<file path="src/rtl/sort_pkg.sv">
// Shared types for the sort-engine packet arbiter: FSM state encoding and index-width helpers.
package sort_pkg;

    typedef enum logic [1:0] {
        IDLE = 2'd0,
        PASS = 2'd1,
        DROP = 2'd2
    } sort_arb_state_t;

    localparam int N_SRC_DEFAULT = 4;
    localparam int SRC_IDX_W     = $clog2(N_SRC_DEFAULT);

    function automatic int src_idx_w(input int n_src);
        return (n_src > 1) ? $clog2(n_src) : 1;
    endfunction

endpackage

</file>
<file path="src/rtl/sort_pkt_arbiter_rr_select.sv">
// Round-robin pick: rotate requests so the slot after last_grant is bit 0,
// priority-encode the lowest set bit, then rotate the index back.
module rr_select
    import sort_pkg::*;
#(
    parameter int N_SRC = 4,
    parameter int IDX_W = src_idx_w(N_SRC)
) (
    input  logic [N_SRC-1:0] req,
    input  logic [IDX_W-1:0] last_grant,
    output logic             found,
    output logic [IDX_W-1:0] next_grant
);

    logic [N_SRC-1:0] rotated;
    logic [IDX_W-1:0] src_idx;
    logic [IDX_W-1:0] pick;

    always_comb begin
        rotated = '0;
        src_idx = '0;
        for (int j = 0; j < N_SRC; j++) begin
            src_idx    = IDX_W'((int'(last_grant) + 1 + j) % N_SRC);
            rotated[j] = req[src_idx];
        end

        found = 1'b0;
        pick  = '0;
        for (int j = N_SRC - 1; j >= 0; j--) begin
            if (rotated[j]) begin
                found = 1'b1;
                pick  = IDX_W'(j);
            end
        end

        next_grant = IDX_W'((int'(last_grant) + 1 + int'(pick)) % N_SRC);
    end

endmodule

</file>
<file path="src/rtl/sort_pkt_arbiter.sv">
// Packet-level round-robin arbiter in front of the sort engine sink port.
// Define SORT_ARB_LEN_GUARD_EN to truncate packets at MAX_PKT_LEN words and drop the excess.
module sort_pkt_arbiter
    import sort_pkg::*;
#(
    parameter int N_SRC       = 4,
    parameter int DWIDTH      = 8,
    parameter int MAX_PKT_LEN = 1024
) (
    input  logic                        clk_i,
    input  logic                        rstn_i,
    input  logic [N_SRC*DWIDTH-1:0]     snk_data_i,
    input  logic [N_SRC-1:0]            snk_startofpacket_i,
    input  logic [N_SRC-1:0]            snk_endofpacket_i,
    input  logic [N_SRC-1:0]            snk_valid_i,
    output logic [N_SRC-1:0]            snk_ready_o,
    output logic [DWIDTH-1:0]           src_data_o,
    output logic                        src_startofpacket_o,
    output logic                        src_endofpacket_o,
    output logic                        src_valid_o,
    input  logic                        src_ready_i,
    output logic [src_idx_w(N_SRC)-1:0] src_channel_o
);

    localparam int IDX_W = src_idx_w(N_SRC);

    if (N_SRC < 2 || MAX_PKT_LEN < 1) begin : g_bad_cfg
        $error("sort_pkt_arbiter: N_SRC must be >= 2 and MAX_PKT_LEN >= 1");
    end

    sort_arb_state_t  state;
    logic [IDX_W-1:0] grant;
    logic [IDX_W-1:0] last_grant;
    logic [IDX_W-1:0] next_grant;
    logic             found;
    logic [N_SRC-1:0] req;

    logic [DWIDTH-1:0] g_data;
    logic              g_valid;
    logic              g_sop;
    logic              g_eop;
    logic              force_eop;
    logic              pass_hs;

    assign req = snk_valid_i & snk_startofpacket_i;

    rr_select #(
        .N_SRC (N_SRC),
        .IDX_W (IDX_W)
    ) u_rr_select (
        .req        (req),
        .last_grant (last_grant),
        .found      (found),
        .next_grant (next_grant)
    );

    always_comb begin
        g_data  = '0;
        g_valid = 1'b0;
        g_sop   = 1'b0;
        g_eop   = 1'b0;
        for (int i = 0; i < N_SRC; i++) begin
            if (grant == IDX_W'(i)) begin
                g_data  = snk_data_i[i*DWIDTH +: DWIDTH];
                g_valid = snk_valid_i[i];
                g_sop   = snk_startofpacket_i[i];
                g_eop   = snk_endofpacket_i[i];
            end
        end
    end

    assign pass_hs = (state == PASS) && g_valid && src_ready_i;

`ifdef SORT_ARB_LEN_GUARD_EN
    localparam int CNT_W = $clog2(MAX_PKT_LEN + 1);

    logic [CNT_W-1:0] word_cnt;

    // Counts words already handshaken, so the MAX_PKT_LEN-th word sees MAX_PKT_LEN-1.
    assign force_eop = (state == PASS) && (word_cnt == CNT_W'(MAX_PKT_LEN - 1));

    always_ff @(posedge clk_i or negedge rstn_i) begin
        if (!rstn_i) begin
            word_cnt <= '0;
        end else if (state != PASS) begin
            word_cnt <= '0;
        end else if (pass_hs) begin
            word_cnt <= word_cnt + CNT_W'(1);
        end
    end
`else
    assign force_eop = 1'b0;
`endif

    // Outputs are gated by rstn_i so they fall as soon as reset asserts.
    always_comb begin
        src_valid_o         = 1'b0;
        src_startofpacket_o = 1'b0;
        src_endofpacket_o   = 1'b0;
        src_data_o          = g_data;
        snk_ready_o         = '0;
        if (rstn_i) begin
            case (state)
                IDLE: begin
                    snk_ready_o = snk_valid_i & ~snk_startofpacket_i;
                end
                PASS: begin
                    src_valid_o         = g_valid;
                    src_startofpacket_o = g_sop;
                    src_endofpacket_o   = g_eop | force_eop;
                    for (int i = 0; i < N_SRC; i++) begin
                        if (grant == IDX_W'(i)) snk_ready_o[i] = src_ready_i;
                    end
                end
                DROP: begin
                    for (int i = 0; i < N_SRC; i++) begin
                        if (grant == IDX_W'(i)) snk_ready_o[i] = 1'b1;
                    end
                end
                default: ;
            endcase
        end
    end

    always_ff @(posedge clk_i or negedge rstn_i) begin
        if (!rstn_i) begin
            state      <= IDLE;
            grant      <= '0;
            last_grant <= IDX_W'(N_SRC - 1);
        end else begin
            case (state)
                IDLE: begin
                    if (found) begin
                        grant <= next_grant;
                        state <= PASS;
                    end
                end
                PASS: begin
                    if (pass_hs && g_eop) begin
                        last_grant <= grant;
                        state      <= IDLE;
                    end
`ifdef SORT_ARB_LEN_GUARD_EN
                    else if (pass_hs && force_eop) begin
                        last_grant <= grant;
                        state      <= DROP;
                    end
`endif
                end
`ifdef SORT_ARB_LEN_GUARD_EN
                DROP: begin
                    if (g_valid && g_eop) state <= IDLE;
                end
`endif
                default: state <= IDLE;
            endcase
        end
    end

    assign src_channel_o = grant;

endmodule

</file>
<file path="config.mk">
export PLATFORM = ihp-sg13g2
export DESIGN_NAME = sort_pkt_arbiter
export DESIGN_NICKNAME = d
export VERILOG_FILES = /design/src/rtl/sort_pkg.sv /design/src/rtl/sort_pkt_arbiter_rr_select.sv /design/src/rtl/sort_pkt_arbiter.sv
export SDC_FILE = /design/constraint.sdc
export NUM_CORES = 1
export LEC_CHECK = 0
export BUFFER_PORTS_ARGS = -buffer_cell sg13g2_buf_2
export CORE_AREA = 22 22 85 88
export CTS_BUF_LIST = sg13g2_buf_8
export DETAILED_ROUTE_END_ITERATION = 8
export DIE_AREA = 0 0 107 110
export PLACE_DENSITY = 0.67
export SLEW_MARGIN = 30
export SYNTH_ARGS = -nofsm -noshare
export SYNTH_HDL_FRONTEND = slang
export SYNTH_HIERARCHICAL = 1
export SYNTH_SLANG_ARGS = --single-unit
</file>
<file path="constraint.sdc">
create_clock -name clk_i -period 0.87 [get_ports clk_i]
set_input_delay 0.174 -clock clk_i [delete_from_list [all_inputs] [get_ports clk_i]]
set_output_delay 0.174 -clock clk_i [all_outputs]
set_load 0.005 [all_outputs]
</file>
# Yosys cells after proc, flatten, opt, wreduce, memory -nomap -nowiden

Index checks and enable logic that the tools add are counted.

Add/sub/neg operators: 5
$lt $le $gt $ge: 4
Equal/unequal tests: 7
Multiplexer cells: 51
Bitwise operators: 3
Reductions and logical operators: 8

Operator list:

| kind                | count |
|---|---|
| $mux 1              | 34 |
| $mux 8              | 4 |
| $lt 2x3->1 const B  | 4 |
| $mux 2              | 6 |
| $pmux 4 s3          | 1 |
| $and 4x4->4         | 2 |
| $bmux 1 s2          | 4 |
| $eq 2x2->1 const B  | 3 |
| $reduce_and 2->1    | 3 |
| $add 2x1->2 const B | 2 |
| $add 2x2->2 const B | 2 |
| $eq 2x1->1 const B  | 2 |
| $logic_not 2->1     | 2 |
| $mux 4              | 1 |
| $not 4->4           | 1 |
| $pmux 2 s2          | 1 |
| $logic_and 1x1->1   | 3 |
| $add 2x2->2         | 1 |
| $ne 2x1->1 const B  | 1 |
| $ne 2x2->1 const B  | 1 |

Bits in registers: 6
Input bits: 47
Output and inout port bits: 17
Logic and storage cells: 81

# Longest topological paths before layout

Gate-level depths: netlist of the first run.

Depth after elaboration: 10
Mapped depth: 6

# By module

Netlist of the first run, hierarchy kept.

Modules (own cells, without submodules):

| module           | instances | cells an instance | area each (µm²) | seq. area each (µm²) |
|---|---|---|---|---|
| sort_pkt_arbiter | 1         | 59                | 1072.3          | 244.9 |
| rr_select        | 1         | 17                | 165.1           | 0.0 |

# Least setup slack after synthesis of the first run

Ideal clock, no wire load.

Kind: flip-flop to output port
Start: register grant[1] (netlist: src_channel_o[1])
End: output src_data_o[2]
Data arrival time: 0.788 ns
Data required time: 0.696 ns
Path slack: -0.092 ns
Stages on the path, launching flop included: 3
Buffers on the path: 1
Path through: dfrbpq_1 -> buf_1 -> mux4_1

Longest elaborated chain between the ends: 5

RTL lines:

| element                | RTL line                | text |
|---|---|---|
| from (decl)            | sort_pkt_arbiter.sv:32  | `logic [IDX_W-1:0] grant;` |
| from (signal assigned) | sort_pkt_arbiter.sv:134 | `grant <= next_grant;` |
| $logic_not 2->1        | sort_pkt_arbiter.sv:63  | `if (grant == IDX_W'(i)) begin` |
| $mux 8 (3 in series)   | sort_pkt_arbiter.sv:63  |  |
| $mux 8 *               | sort_pkt_arbiter.sv:63  |  |
| to (decl)              | sort_pkt_arbiter.sv:17  | `output logic [DWIDTH-1:0] src_data_o,` |

Every way passes the cells marked *; elsewhere a longest branch is shown, timed or not.

# Worst setup path after layout of the first run

Start: register grant[0] (netlist: src_channel_o[0])
End: output src_data_o[4]

Same word-level chain as after synthesis.

==> impl_metrics.py, run 1 <==
metrics = {
    "timing": {
        "fmax_ghz": 0.995,
        "setup_violations": 18,
        "slew-limit-headroom": 0.935,
        "grt_setup_unrepaired": "yes",
        "period_minus_slack_ns": 1.00,
        "fin_ws_ns": -0.135,
        "setup_tns_ns": -1.73,
        "hold_viol": 0,
        "fin_skew_ns": 0.00137,
        "drv_fanout": 0,
        "tightest_slew_ns": 0.163,
        "fin_crit_sh": 1.15,
        "drv_slew": 0,
    },
    "detailed_routing": {
        "drc_errors": 0,
        "ant_nets": 0,
        "via_per_inst": 5.35,
        "wl_per_cell_um": 28.3,
        "wl_metal3_um": 1620,
        "wl_um": 4900,
        "drt_pre_antenna_iters": 4,
        "drtIter0Drc": 70,
        "wl_metal4_um": 78,
        "drt-metal2-wl_um": 3200,
        "vias": 926,
    },
    "power": {
        "switching_power_uw": 807,
        "switching_share": 0.299,
        "p_int_uw": 1900,
        "p_clk_frac": 0.123,
        "power_density_nw_per_um2": 1210,
        "p_leak_uw": 0.131,
        "p_seq_frac": 0.201,
        "peakVddDrop_v": 0.0111,
        "comb_power_share": 0.675,
    },
    "worst_setup_path": {
        "cp_common_cell": "buf_2",
        "cp.arrival_ns": 0.83,
        "critical_path.cell_chain": "buf_2 -> buf_8 -> mux4_1 -> buf_2",
        "crit_path_start_kind": "flip-flop",
        "required_ns": 0.70,
        "crit_path_top_delay_cell": "dfrbpq_2",
        "critPathKind": "reg -> out",
        "slowest_delay_ns": 0.22,
        "path_max_fanout": 7,
        "critPathCaptureType": "primary output",
    },
    "floorplanning": {
        "initial_core_util": 0.306,
        "rows": 17,
        "die_x_um": 107,
        "die-area_um2": 11800,
        "core_area_um2": 4040,
        "io_pins": 64,
        "taps": 0,
        "die_y_um": 110,
    },
    "layout": {
        "fin_util": 0.554,
        "diodes": 0,
        "final_area_um2": 2240,
        "multi_input_area_um2": 884,
        "layout-drive-gt1-share": 0.503,
        "syn_to_final_growth_pct": 80.9,
        "register_area_um2": 250,
        "layout.nets": 221,
        "n_fill_cell": 234,
    },
    "placed_design": {
        "place_area_um2": 1980,
        "dp_hpwl_um": 4300,
        "port_buffers": 63,
        "globalplace.congestion": 0.560,
    },
    "synth": {
        "yosysUniqueCellTypes": 22,
        "synthFlopType": "dfrbpq_1",
        "syn_nets": 123,
        "netlist_top_cells_area": "mux4_1 34%, dfrbpq_1 20%, inv_1 5.3%, a221oi_1 4.7%, nand4_1 4.4%",
        "ys_warn_count": 4,
        "synth_top_area_frac": 0.339,
        "ys_seq_elements": 5,
        "synth_common_cells": "12 x inv_1, 11 x mux4_1, 6 x and2_1",
        "synth_seq_area_share": 0.198,
        "mappedNetlistArea_um2": 1240,
        "yosysMostFrequentCell": "inv_1",
        "syn_inst": 76,
        "synth_top_cell_by_area": "mux4_1",
        "avgSynthCellArea_um2": 16.3,
    },
    "run_status": {
        "violations": "negative setup slack",
        "outcome": "finished, violations left",
    },
    "global_routing": {
        "overflow": 0,
        "grt_pass1_wl_um": 7060,
        "grt_use_total": 0.0582,
        "first_global_vias": 926,
        "grt_max_degree": 9,
        "antenna_found_initial": 0,
    },
    "cts": {
        "clk_pin_slew_ns": 0.02,
        "cts_tree": "done",
        "cts.sinks": 5,
        "ctsLongestPathBuffers": 2,
        "htreeDepth": 1,
        "clockRootBuffer": "buf_8",
        "insertion_delay_ns": 0.12,
        "cts-buffers-inserted": 3,
    },
    "run": {
        "maxCapViolations": 0,
    },
    "min_path": {
        "hold_path_class": "in -> async",
    },
}
-- power groups by stage --
stage | Combinational [uW] | Clock [uW] | Sequential [uW]
after CTS | 1720 | 336 | 548
after global placement | 1460 | 0 | 532
after floorplan | 990 | 0 | 511
after global routing | 1930 | 351 | 557
final | 1830 | 334 | 544
after detailed placement | 1500 | 0 | 537
-- final timing paths --
check | depth (start not counted) | start | slack (ns) | to
setup / recovery | 4 | src_channel_o[0] | -0.13 | src_data_o[4]
max in group asynchronous | 2 | rstn_i | 0.46 | last_grant[1]
min in group clk_i | 1 | last_grant[0] | 0.31 | last_grant[0]
hold / removal | 1 | rstn_i | 0.27 | src_channel_o[0]
setup reg to reg | 6 | src_channel_o[1] | -0.08 | last_grant[1]
hold reg to reg | 1 | last_grant[0] | 0.31 | last_grant[0]
-- cell usage in the layout (no fill, tap or decap), types with 3 or more instances in the layout --
cell       n
nand4_1    5
buf_8      8
buf_2     67
inv_2      4
and2_1     6
a21oi_1    3
o21ai_1    5
dfrbpq_2   3
nand3b_1   3
buf_1     24
inv_1      9
a221oi_1   4
mux4_1    11
-- what timing repair did --
item	4_1_cts	5_1_grt
pin swaps	4	9
hold buffers	0	0
cloned	0	0
setup buffers	6	1
resized for setup	10	12
setup endpoints to repair	17	20
-- worst max-delay path: cells and delay by family, from the launching register on --
kind / cells / cell delay, ns
buffers and inverters: 3 / 0.28
flip-flops: 1 / 0.22
multiplexers: 1 / 0.22
-- metal layers --
metal   vias up  GRT usage  part of all wire
Metal1      494          -                 -
Metal2      413      0.179              0.65
Metal3       19     0.0669              0.33
Metal4        0          0             0.016
Metal5        -          0                 0
-- logic make-up after synthesis --
group                  after synthesis  synth area share
multiplexers                        13             0.368
AND/OR/NAND/NOR                     27             0.210
AO/OA/AOI/OAI                       13             0.116
XOR/XNOR                             1            0.0117
buffers and inverters               17            0.0968
flip-flops                           5             0.198
-- metrics by stage --
stage,cells,setup slack [ns],total power [uW],hold WS (ns)
global placement,162,-0.0669,1990,0.321
CTS,172,-0.137,2610,0.264
detailed placement,162,-0.0869,2030,0.311
floorplan,76,-0.0409,1500,0.271
finish,173,-0.135,2700,0.267
global route,173,-0.171,2840,0.271
-- sequential cells by signal, indices dropped and copies added, names as in the netlist --
signal / cells
last_grant: 2
src_channel_o: 2
state: 1
-- area by class of cell --
cell class	instances	area share
Timing Repair Buffer	97	0.422
Multi-Input combinational cell	54	0.395
Sequential cell	5	0.112
Inverter	13	0.0373
Clock buffer	3	0.0316
Clock inverter	1	0.00243
Note: power is estimated with default switching activity, not from simulation.
==> run 2, diff against run 1 <==
Settings changed: SKIP_CTS_REPAIR_TIMING from default to 1.
==> run 2 against run 1 <==
  * The flow still finishes with violations (negative setup slack)
  * First-iteration DRC count fell by 43%
  * Power down 3.6%
  * Hold slack got worse by 0.0013 ns
  * Cell count down 2.3%
  * Core utilization shrank 1.2 points
  * Global-route usage shrank 0.11 points
  * Fmax increased by 0.32%
  * Count of clock-buffer cells in the layout unchanged
  * Cell area shrank 2.2%
  * Sequential share of layout area grew 0.25 points
  * Critical path type unchanged
  * Largest power group unchanged
  * Highest routed layer unchanged
==> impl_metrics.py, run 2 (same netlist as run 1, synthesis figures left out) <==
metrics = {
    "run_status": {
        "outcome": "finished, violations left",
        "violations": "negative setup slack",
    },
    "layout": {
        "layout_commonest_cell": "buf_2",
        "final_cells": 169,
        "syn_to_final_growth_pct": 77.0,
        "final_cell_mix": "66 x buf_2, 22 x buf_1, 11 x mux4_1, 10 x inv_1, 7 x buf_8",
        "fin_util": 0.542,
        "layout-drive-gt1-share": 0.497,
        "layout.nets": 217,
        "diodes": 0,
        "n_fill_cell": 234,
    },
    "worst_setup_path": {
        "critical_path.cell_chain": "buf_8 -> mux4_1 -> nor2b_1 -> buf_2",
        "r2r_start": "src_channel_o[0]",
        "cp_num_buf_inv": 2,
        "cp.arrival_ns": 0.83,
        "path_max_fanout": 4,
        "crit_path_start": "src_channel_o[0]",
        "slowest_delay_ns": 0.23,
        "worst_path_dominant_cell_family": "flip-flops",
        "required_ns": 0.70,
        "crit_path_top_delay_cell": "dfrbpq_2",
        "critPathKind": "reg -> out",
        "critPathCaptureType": "primary output",
        "crit_path_start_kind": "flip-flop",
    },
    "power": {
        "p_leak_uw": 0.133,
        "comb_power_share": 0.661,
        "switching_share": 0.298,
        "p_int_uw": 1830,
        "switching_power_uw": 777,
        "power_density_nw_per_um2": 1190,
        "p_clk_frac": 0.128,
        "peakVddDrop_v": 0.0108,
        "p_seq_frac": 0.211,
    },
    "cts": {
        "cts_tree": "done",
        "cts-buffers-inserted": 3,
        "ctsLongestPathBuffers": 2,
        "cts.sinks": 5,
        "clk_pin_slew_ns": 0.02,
        "insertion_delay_ns": 0.12,
        "htreeDepth": 1,
        "clockRootBuffer": "buf_8",
    },
    "detailed_routing": {
        "drc_errors": 0,
        "ant_nets": 0,
        "drtIter0Drc": 40,
        "wl_metal4_um": 44,
        "drt_pre_antenna_iters": 4,
        "wl_um": 4800,
        "drt-metal2-wl_um": 3140,
        "wl_per_cell_um": 28.4,
        "wl_metal3_um": 1610,
        "via_per_inst": 5.36,
        "vias": 906,
    },
    "timing": {
        "tightest_slew_ns": 0.152,
        "period_minus_slack_ns": 1.00,
        "slew-limit-headroom": 0.939,
        "fin_skew_ns": 0.00149,
        "drv_slew": 0,
        "setup_violations": 17,
        "fin_crit_sh": 1.15,
        "fin_ws_ns": -0.131,
        "fmax_ghz": 0.999,
        "grt_setup_unrepaired": "yes",
        "drv_fanout": 0,
        "hold_viol": 0,
    },
    "global_routing": {
        "first_global_vias": 913,
        "grt_pass1_wl_um": 6920,
        "grt_use_total": 0.0571,
        "antenna_found_initial": 0,
        "overflow": 0,
        "grt_max_degree": 9,
    },
    "placed_design": {
        "dp_hpwl_um": 4300,
        "dp_slack_ns": -0.0869,
        "dp_cells": 162,
        "globalplace.congestion": 0.560,
        "port_buffers": 63,
    },
    "floorplanning": {
        "die_x_um": 107,
        "taps": 0,
        "core_area_um2": 4040,
        "die_y_um": 110,
        "io_pins": 64,
        "initial_core_util": 0.306,
        "rows": 17,
        "die-area_um2": 11800,
    },
    "run": {
        "maxCapViolations": 0,
    },
    "min_path": {
        "hold_path_class": "in -> async",
    },
}
[run 2: cell count changes in the layout (fill, tap and decap cells not counted), sizes merged]
cell | before | now
buf | 100 | 96
[run 2: path summary, 6_finish.rpt]
check | endpoint | cells past startpoint | slack (ns)
worst max-delay path | src_startofpacket_o | 4 | -0.13
worst min-delay path | src_channel_o[0] | 1 | 0.27
worst max register to register | last_grant[1] | 4 | -0.05
worst min register to register | last_grant[0] | 1 | 0.31
max in group asynchronous | last_grant[1] | 2 | 0.46
min in group clk_i | last_grant[0] | 1 | 0.31
[run 2: cell type report]
type                    count  area [um2]  share of cell area
clock inverters             1        5.44             0.00249
flip-flops and latches      5         250               0.114
multi-input cells          54         884               0.403
inverters                  13        81.6              0.0373
repair buffers             93         898               0.410
clock buffers               3        70.8              0.0323
[run 2: power groups by stage]
stage | registers [uW] | logic [uW] | clock network (uW)
final | 549 | 1720 | 334
after CTS | 535 | 1500 | 338
after floorplan | 511 | 990 | 0
after detailed placement | 537 | 1500 | 0
after global placement | 532 | 1460 | 0
after global routing | 560 | 1820 | 351
[run 2: metal layers]
layer   vias up  track usage  share of wire
Metal5        -            0              0
Metal4        0            0         0.0092
Metal1      485            -              -
Metal3       12       0.0669           0.34
Metal2      409        0.174           0.65
[run 2: worst register-to-register path: cells and delay by family (launching register included)]
kind                   cells  stage delay [ns]
and+or+nand+nor            1             0.11
buffers and inverters      1             0.11
muxes                      2             0.37
DFF                        1             0.21
[run 2: per-stage QoR]
| step | cell area (um2) | total power [uW] | TNS (ns) | hold slack (ns) |
|---|---|---|---|---|
| finish | 2190 | 2610 | -1.30 | 0.266 |
| global route | 2190 | 2740 | -1.99 | 0.269 |
| CTS | 2060 | 2380 | -2.69 | 0.264 |
| detailed placement | 1980 | 2030 | -1.02 | 0.311 |
| global placement | 1980 | 1990 | -0.670 | 0.321 |
| floorplan | 1240 | 1500 | -0.0818 | 0.271 |
==> run 3, diff against run 2 <==
Settings changed: PLACE_DENSITY 0.67 to 0.66, RECOVER_POWER from default to 100, SKIP_LAST_GASP from default to 1.
==> run 3 against run 2 <==
  * Cell count shrank 1.2%
  * Highest routed layer unchanged
  * The run still ends with negative setup slack unresolved
  * First-iteration DRC count is 35% higher
  * Non-clock buffer count shrank 2
  * Flip-flop and latch count stayed put
  * Die area is the same
  * Critical endpoint unchanged
  * Clock skew fell by 0.0010 ns
==> impl_metrics.py, run 3 (same netlist as run 1, synthesis figures left out) <==
metrics = {
    "global_routing": {
        "overflow": 0,
        "grt_pass1_wl_um": 6470,
        "first_global_vias": 881,
        "grt_use_total": 0.0521,
        "grt_max_degree": 9,
        "antenna_found_initial": 0,
    },
    "detailed_routing": {
        "wl_um": 4380,
        "drc_errors": 0,
        "ant_nets": 0,
        "drtIter0Drc": 54,
        "via_per_inst": 5.23,
        "vias": 873,
        "drt_pre_antenna_iters": 3,
        "wl_per_cell_um": 26.2,
    },
    "floorplanning": {
        "die-area_um2": 11800,
        "io_pins": 64,
        "die_x_um": 107,
        "initial_core_util": 0.306,
        "rows": 17,
        "taps": 0,
        "core_area_um2": 4040,
        "die_y_um": 110,
    },
    "min_path": {
        "hold_path_class": "reg -> reg",
    },
    "timing": {
        "tightest_slew_ns": 0.160,
        "drv_fanout": 0,
        "fmax_ghz": 1.02,
        "drv_slew": 0,
        "fin_crit_sh": 1.13,
        "period_minus_slack_ns": 0.982,
        "grt_setup_unrepaired": "yes",
        "fin_ws_ns": -0.112,
        "setup_violations": 17,
        "hold_viol": 0,
        "slew-limit-headroom": 0.936,
        "fin_skew_ns": 0.000487,
        "setup_tns_ns": -1.34,
    },
    "cts": {
        "clk_pin_slew_ns": 0.02,
        "insertion_delay_ns": 0.12,
        "cts-buffers-inserted": 3,
        "clockRootBuffer": "buf_8",
        "cts_tree": "done",
        "cts.sinks": 5,
        "htreeDepth": 1,
        "ctsLongestPathBuffers": 2,
    },
    "worst_setup_path": {
        "path_max_fanout": 4,
        "cp.arrival_ns": 0.81,
        "crit_path_start_kind": "flip-flop",
        "critPathKind": "reg -> out",
        "critPathCaptureType": "primary output",
        "required_ns": 0.70,
    },
    "run_status": {
        "outcome": "finished, violations left",
        "violations": "negative setup slack",
    },
    "placed_design": {
        "dp_hpwl_um": 4000,
        "place_area_um2": 1980,
        "port_buffers": 63,
        "globalplace.congestion": 0.549,
        "dp_slack_ns": -0.0898,
    },
    "power": {
        "power_density_nw_per_um2": 1190,
        "switching_share": 0.286,
        "p_seq_frac": 0.214,
        "comb_power_share": 0.659,
        "p_int_uw": 1830,
        "p_clk_frac": 0.127,
        "switching_power_uw": 733,
        "p_leak_uw": 0.134,
        "peakVddDrop_v": 0.00574,
    },
    "layout": {
        "register_area_um2": 249,
        "layout-drive-gt1-share": 0.461,
        "layout_commonest_cell": "buf_2",
        "syn_to_final_growth_pct": 74.6,
        "final_cell_mix": "67 x buf_2, 20 x buf_1, 13 x inv_1, 11 x mux4_1, 6 x and2_1",
        "layout.nets": 215,
        "final_area_um2": 2160,
        "multi_input_area_um2": 873,
        "diodes": 0,
        "n_fill_cell": 237,
    },
    "run": {
        "maxCapViolations": 0,
    },
}
[run 3: layout make-up]
cell class                      instances  share of cell area
Timing Repair Buffer                   91               0.412
Sequential cell                         5               0.115
Clock buffer                            3              0.0327
Clock inverter                          1             0.00252
Inverter                               13              0.0336
Multi-Input combinational cell         54               0.404
[run 3: power groups by stage]
stage	clock, uW	sequential [uW]	combinational [uW]
final	326	548	1690
after detailed placement	0	545	1500
after global placement	0	539	1480
after floorplan	0	511	990
after global routing	343	564	1800
after CTS	331	542	1510
[run 3: worst max-delay path, cell delays in order (launching register included)]
cell and delay (ns):
dfrbpq_2 0.22, buf_8 0.10, mux4_1 0.22, nor2b_1 0.08
buf_2 0.08
[run 3: metrics by stage]
step,power (uW),std cells,hold slack (ns),util
final,2560,167,0.318,0.535
after global routing,2700,167,0.333,0.535
after CTS,2380,165,0.325,0.510
after detailed placement,2040,161,0.320,0.491
after global placement,2020,161,0.315,0.491
after floorplan,1500,76,0.271,-
[run 3: path summary, 6_finish.rpt]
check                                       from             endpoint  slack [ns]  cells past startpoint
worst min register to register     last_grant[0]        last_grant[0]        0.32                      1
worst max register to register  src_channel_o[0]        last_grant[0]       -0.03                      4
worst min-delay path               last_grant[0]        last_grant[0]        0.32                      1
worst max-delay path            src_channel_o[0]  src_startofpacket_o       -0.11                      4
max in group asynchronous                 rstn_i     src_channel_o[1]        0.43                      2
min in group asynchronous                 rstn_i     src_channel_o[0]        0.42                      2
[run 3: layer usage]
metal	global-route usage	vias up	wire (um)
Metal4	0	0	54
Metal5	0	-	0
Metal2	0.150	377	2670
Metal1	-	484	-
Metal3	0.0682	12	1660
